$ cat src/rtl/serial_readout_mux.sv
// serial_readout_mux: captures NUM_CH parallel words and shifts the channels
// selected by ch_mask out MSB-first on sclk, back-to-back, with an optional
// even-parity bit per word. While idle it can pass the SPI register-readback
// bit straight through to serial_out.
module serial_readout_mux #(
  parameter int NUM_CH    = 8,
  parameter int WORD_W    = 8,
  parameter int PARITY_EN = 0,
  parameter int CNT_W     = 8,
  parameter int CH_W      = (NUM_CH > 1) ? $clog2(NUM_CH) : 1
) (
  input  logic                     sclk,
  input  logic                     rst,
  input  logic                     start,
  input  logic                     abort,
  input  logic                     src_sel,
  input  logic [NUM_CH-1:0]        ch_mask,
  input  logic [NUM_CH*WORD_W-1:0] raw_data,
  input  logic                     wr_serial_out,
  output logic                     serial_out,
  output logic [CNT_W-1:0]         load_cnt_ser,
  output logic [CH_W-1:0]          cur_ch,
  output logic                     busy,
  output logic                     done
);

  localparam logic [CNT_W-1:0] LAST_CNT = CNT_W'(WORD_W - 1 + PARITY_EN);
  localparam logic [CNT_W-1:0] WORD_CNT = CNT_W'(WORD_W);

  typedef enum logic {IDLE, SHIFT} state_t;

  state_t                    state, state_nxt;
  logic [NUM_CH*WORD_W-1:0]  shadow_data, data_nxt;
  logic [NUM_CH-1:0]         shadow_mask, mask_nxt;
  logic [CNT_W-1:0]          cnt_nxt;
  logic [CH_W-1:0]           ch_nxt;
  logic [CH_W-1:0]           lowest_ch;
  logic [CH_W-1:0]           higher_ch;
  logic                      higher_found;
  logic                      done_nxt;
  logic                      bit_q, bit_nxt;
  logic [WORD_W-1:0]         word_nxt;
  logic [WORD_W-1:0]         word_shifted;

  // Channel search: lowest set bit of the incoming mask, and the next set
  // shadow-mask bit above the channel currently being shifted.
  always_comb begin
    lowest_ch    = '0;
    higher_ch    = '0;
    higher_found = 1'b0;
    for (int unsigned i = NUM_CH; i > 0; i--) begin
      if (ch_mask[i-1]) lowest_ch = CH_W'(i - 1);
      if (shadow_mask[i-1] && ((i - 1) > 32'(cur_ch))) begin
        higher_found = 1'b1;
        higher_ch    = CH_W'(i - 1);
      end
    end
  end

  // Next-state, counter and channel sequencing.
  always_comb begin
    state_nxt = state;
    data_nxt  = shadow_data;
    mask_nxt  = shadow_mask;
    cnt_nxt   = load_cnt_ser;
    ch_nxt    = cur_ch;
    done_nxt  = 1'b0;
    case (state)
      IDLE: begin
        if (start) begin
          if (|ch_mask) begin
            state_nxt = SHIFT;
            data_nxt  = raw_data;
            mask_nxt  = ch_mask;
            cnt_nxt   = '0;
            ch_nxt    = lowest_ch;
          end else begin
            done_nxt = 1'b1;
          end
        end
      end
      SHIFT: begin
        if (abort) begin
          state_nxt = IDLE;
          cnt_nxt   = '0;
          ch_nxt    = '0;
        end else if (load_cnt_ser == LAST_CNT) begin
          cnt_nxt = '0;
          if (higher_found) begin
            ch_nxt = higher_ch;
          end else begin
            state_nxt = IDLE;
            ch_nxt    = '0;
            done_nxt  = 1'b1;
          end
        end else begin
          cnt_nxt = load_cnt_ser + 1'b1;
        end
      end
      default: state_nxt = IDLE;
    endcase
  end

  // Data bit for the coming cycle, taken from the next shadow word so the
  // registered bit lines up with the registered counter and channel.
  always_comb begin
    word_nxt     = WORD_W'(data_nxt >> (32'(ch_nxt) * WORD_W));
    word_shifted = word_nxt << cnt_nxt;
    bit_nxt      = 1'b0;
    if (state_nxt == SHIFT) begin
      if (cnt_nxt < WORD_CNT) bit_nxt = word_shifted[WORD_W-1];
      else                    bit_nxt = ^word_nxt;
    end
  end

  // State, shadow and output registers.
  always_ff @(posedge sclk) begin
    if (rst) begin
      state        <= IDLE;
      shadow_data  <= '0;
      shadow_mask  <= '0;
      load_cnt_ser <= '0;
      cur_ch       <= '0;
      done         <= 1'b0;
      bit_q        <= 1'b0;
    end else begin
      state        <= state_nxt;
      shadow_data  <= data_nxt;
      shadow_mask  <= mask_nxt;
      load_cnt_ser <= cnt_nxt;
      cur_ch       <= ch_nxt;
      done         <= done_nxt;
      bit_q        <= bit_nxt;
    end
  end

  // Output select: shifted data while busy, readback passthrough when idle.
  always_comb begin
    busy       = (state == SHIFT);
    serial_out = busy ? bit_q : (src_sel & wr_serial_out);
  end

endmodule
$ cat config.mk
export PLATFORM = ihp-sg13g2
export DESIGN_NAME = serial_readout_mux
export DESIGN_NICKNAME = d
export VERILOG_FILES = /design/src/rtl/serial_readout_mux.sv
export SDC_FILE = /design/constraint.sdc
export NUM_CORES = 1
export LEC_CHECK = 0
export ABC_CLOCK_PERIOD_IN_PS = 2940
export BUFFER_PORTS_ARGS = -buffer_cell sg13g2_buf_4
export CORE_ASPECT_RATIO = 1.5
export CORE_MARGIN = 24
export CORE_UTILIZATION = 58
export CTS_CLUSTER_DIAMETER = 80
export DETAILED_ROUTE_END_ITERATION = 6
export GPL_TIMING_DRIVEN = 0
export PLACE_DENSITY = 0.83
export SLEW_MARGIN = 20
export SYNTH_ARGS = -nofsm -noshare
export SYNTH_HDL_FRONTEND = slang
export SYNTH_SLANG_ARGS = --single-unit
$ cat constraint.sdc
create_clock -name sclk -period 2.94 [get_ports sclk]
set_input_delay 0.441 -clock sclk [delete_from_list [all_inputs] [get_ports sclk]]
set_output_delay 0.441 -clock sclk [all_outputs]
set_load 0.05 [all_outputs]
==> out/qor.log <==
[final_layout] final antenna diode count 0
[sta] actual slew at the worst max-slew pin 290 ps
[final_layout] post-route insts no fill 864
[placed_design] HPWL Detailed 20,500 um
[global_route] Total Routing Usage GR 11.1%
[worst_setup_path] worst setup path start load_cnt_ser[1]
[sta] Final Cycle Share 95.5%
[floorplan] starting utilization of the core area 59.4%
[drt] vias after detailed routing 5,529
[placed_design] Placed Area 0.0119 sq mm
[final_layout] fin nets 933
[worst_setup_path] worst setup path category reg -> reg
[global_route] overflow left after global routing 0
[placed_design] number of buffers added on ports 90
[placed_design] number of placed cells counting well taps 827
[sta] setup TNS 0 ps
[hold_path] launch instance of the worst min-delay path shadow_data[1]
[floorplan] DIE HEIGHT 206 um
[sta] pins over their slew limit 0
[power_and_ir_drop] fraction of power consumed by the clock network 35.6%
[hold_path] type of the tightest min-delay check reg -> reg
[logic_synthesis] number of distinct library cells after synthesis 39
[drt] number of search-and-repair iterations in the first detailed-routing pass 5
[clock_tree] sinks on the clock net 85
[sta] final-report hold violation count 0
[clock_tree] cts bufs inserted 17
[run_status] failing checks fanout limit
[worst_setup_path] capture point of the worst path bit_q
[power_and_ir_drop] fraction of power consumed by sequential logic 48.9%
[worst_setup_path] flop-to-flop setup slack 130 ps
[power_and_ir_drop] Worst VDD drop 4.08 mV
[flow_run] Max Cap Viol 0
[clock_tree] register clock-pin slew on the reported worst setup and hold paths 30 ps
[clock_tree] clock tree from TritonCTS built
[run_status] result of the run finished with violations
[clock_tree] Skew-Pair Late Insertion Delay 300 ps
[clock_tree] hold buffer count at cts 0
[sta] post-route minimum period 2810 ps
[clock_tree] Root Driver sg13g2_buf_8
[power_and_ir_drop] leakage power total 307 nW
[logic_synthesis] number of synthesized register bits 85
[drt] routed length per instance 29.7 um
[drt] number of DRC violations after detailed-routing iteration 0 668
[worst_setup_path] largest fanout on the critical path 8
[global_route] antenna violations before repair 0
[worst_setup_path] reg-to-reg endpoint bit_q
[floorplan] IO Pins 92
[final_layout] synth-to-layout area growth 32.0%
[drt] drc violations 0
[sta] maximum operating frequency 0.356 GHz
[power_and_ir_drop] combinational cell fraction of total power 15.5%
[floorplan] number of placement rows 41
[placed_design] final weighted congestion in routability-driven placement 0.528
[worst_setup_path] slowest cell delay on critical path 190 ps
[final_layout] ratio of cells with drive above 1 in the final layout 17.8%
[worst_setup_path] worst-path cell chain buf_4, buf_1, and3_1, buf_2, and3_2, o21ai_1, and2_1, buf_2, nor2_2, buf_2, buf_2, o21ai_1, a22oi_1, nand4_1, buf_2, xor2_1, xnor2_1, xnor2_1, nand3_1, o21ai_1
[worst_setup_path] startpoint of the most critical register-to-register path load_cnt_ser[1]
[sta] pins over their fanout limit 1
[power_and_ir_drop] internal cell power 2.72 mW
[global_route] pin count of the biggest net entering global routing 17
[logic_synthesis] most instantiated flip-flop cell in the synthesis netlist sg13g2_dfrbpq_1
[global_route] via count of the first global-routing pass 5,296
[clock_tree] Clock H-tree levels 4
[floorplan] die footprint 0.0317 sq mm
[floorplan] number of tap instances 0
[sta] Setup Skew 5.51 ps
[final_layout] area of all placed cells without fillers 0.0128 sq mm
[power_and_ir_drop] net switching share of the total power 19.9%
[logic_synthesis] Post-Synthesis Mean Instance Area 15.7 sq um
[logic_synthesis] Ys Warns 1
[drt] via density per instance 6.40
[clock_tree] largest buffer count on any clock path 2
[worst_setup_path] startpoint kind of the worst setup timing path register
[sta] relative slew slack 88.4%
[worst_setup_path] Arr. time, crit path 2970 ps
[sta] total of endpoints with negative setup slack in the final report 0
[floorplan] width of the chip 154 um
[worst_setup_path] worst endpoint required time 3110 ps
[worst_setup_path] slowest stage cell on the critical path sg13g2_dfrbpq_1
[logic_synthesis] netlist area before placement 0.00968 sq mm
[logic_synthesis] sequential-to-total area share from yosys stat 43.0%
[worst_setup_path] logic depth of the worst register-to-register path 20
[drt] Routed WL 25,600 um
[logic_synthesis] Post-Syn Instances 617
[floorplan] Floorplan Core Area 0.0163 sq mm
[worst_setup_path] sort of element at the end of the critical path register
[global_route] global-route wire length before repair 38,300 um
[power_and_ir_drop] Psw 0.675 mW
[power_and_ir_drop] power per unit of standard cell area 265 mW/mm^2
[worst_setup_path] crit-path most repeated cell sg13g2_buf_2
[drt] remaining antenna violation count after routing 0
routing by layer:
layer | wire [um] | global-route usage, %
Metal2 | 13600 | 30.6
Metal3 | 9320 | 14.2
Metal4 | 2640 | 1.66
Metal5 | 90 | 0
Yosys cell counts, types with 3 or more instances:
cell type        instances  area share, %
sg13g2_xnor2_1           6           0.90
sg13g2_and2_1           10           0.94
sg13g2_mux4_1           18            7.1
sg13g2_nand4_1           7           0.79
sg13g2_buf_4            10            1.5
sg13g2_nor2_1           28            2.1
sg13g2_and4_1            4           0.60
sg13g2_inv_1            19            1.1
sg13g2_a21o_1            6           0.79
sg13g2_nand2_1         146             11
sg13g2_and3_1            7           0.92
sg13g2_mux2_1           13            2.4
sg13g2_nor4_1            5           0.56
sg13g2_o21ai_1          32            3.0
sg13g2_or4_1             3           0.45
sg13g2_nor2b_1          13            1.2
sg13g2_nand3b_1         15            2.0
sg13g2_nand2b_1         15            1.4
sg13g2_buf_1            27            2.0
sg13g2_a21oi_1          80            7.5
sg13g2_nand3_1          11            1.0
sg13g2_buf_8             4           0.97
sg13g2_nor3_1            4           0.37
sg13g2_a22oi_1          16            1.8
sg13g2_a221oi_1          9            1.3
sg13g2_dfrbpq_1         85             43
sg13g2_buf_2             8           0.75
kinds of logic after synthesis:
| kind of cell | Yosys count | synth area share, % |
|---|---|---|
| buffers and inverters | 69 | 6.78 |
| other | 1 | 0.0750 |
| muxes | 31 | 9.52 |
| DFF | 85 | 43.0 |
| AOI/OAI and AO/OA | 144 | 14.6 |
| and+or+nand+nor | 279 | 24.8 |
| xor gates and xnor gates | 8 | 1.20 |
through the flow:
stage                     hold slack [ps]  total power [mW]  setup slack (ps)  util [%]
after global placement                285              2.13               233      71.2
final                                 301              3.39               133      78.4
after CTS                             298              3.38              1.97      78.0
after floorplan                       275              1.98               630         -
after detailed placement              290              2.17              -709      72.8
after global routing                  305              3.49             -3.37      78.4
cell type report:
cell class | count | area, sq um
timing repair buffer | 135 | 1670
clock inverter | 11 | 59.9
inverter | 19 | 103
clock buffer | 17 | 749
multi-input combinational | 462 | 4860
buffer | 50 | 553
tie | 85 | 617
sequential | 85 | 4160
fill | 725 | 3510
critical path, delay by kind of cell (launching register included):
kind / cells / cell delay (ps)
buffers and inverters: 7 / 890
and+or+nand+nor: 6 / 820
xor gates and xnor gates: 3 / 330
AOI/OAI and AO/OA: 4 / 430
DFF: 1 / 190
layout by cell type (no fill, tap or decap), types with 10 or more instances in the layout:
cell type	Yosys	layout
sg13g2_a21oi_1	80	80
sg13g2_a22oi_1	16	16
sg13g2_and2_1	10	10
sg13g2_buf_1	27	59
sg13g2_buf_16	1	17
sg13g2_buf_2	8	18
sg13g2_buf_4	10	103
sg13g2_dfrbpq_1	85	85
sg13g2_inv_1	19	30
sg13g2_mux2_1	13	13
sg13g2_mux4_1	18	18
sg13g2_nand2_1	146	146
sg13g2_nand2b_1	15	15
sg13g2_nand3_1	11	11
sg13g2_nand3b_1	15	15
sg13g2_nor2_1	28	28
sg13g2_nor2b_1	13	12
sg13g2_o21ai_1	32	32
sg13g2_tiehi	1	85
worst min path at each step:
stage,depth (start not counted),slack (ps),end
2_1_floorplan,2,280,shadow_data[0]
3_3_place_gp,2,280,shadow_data[54]
3_5_place_dp,2,290,shadow_data[23]
4_1_cts,2,300,shadow_data[54]
5_1_grt,3,300,shadow_data[11]
6_report,2,300,shadow_data[1]
power by group through the flow:
stage          registers (mW)  logic (mW)  clock network (mW)
6_report                 1.66       0.525                1.21
4_1_cts                  1.66       0.503                1.22
3_5_place_dp             1.67       0.495                   0
3_3_place_gp             1.67       0.462                   0
2_1_floorplan            1.67       0.312                   0
5_1_grt                  1.66       0.564                1.27
sequential cells by signal, summed over array words and instances (netlist names):
register      flops
shadow_data      64
load_cnt_ser      8
shadow_mask       7
cur_ch            3
bit_q             1
busy              1
done              1
what timing repair did:
item	4_1_cts	5_1_grt
setup endpoints to repair	1	1
resized for setup	8	6
setup buffers	1	8
pin swaps	0	7
(Power assumes the default switching activity.)
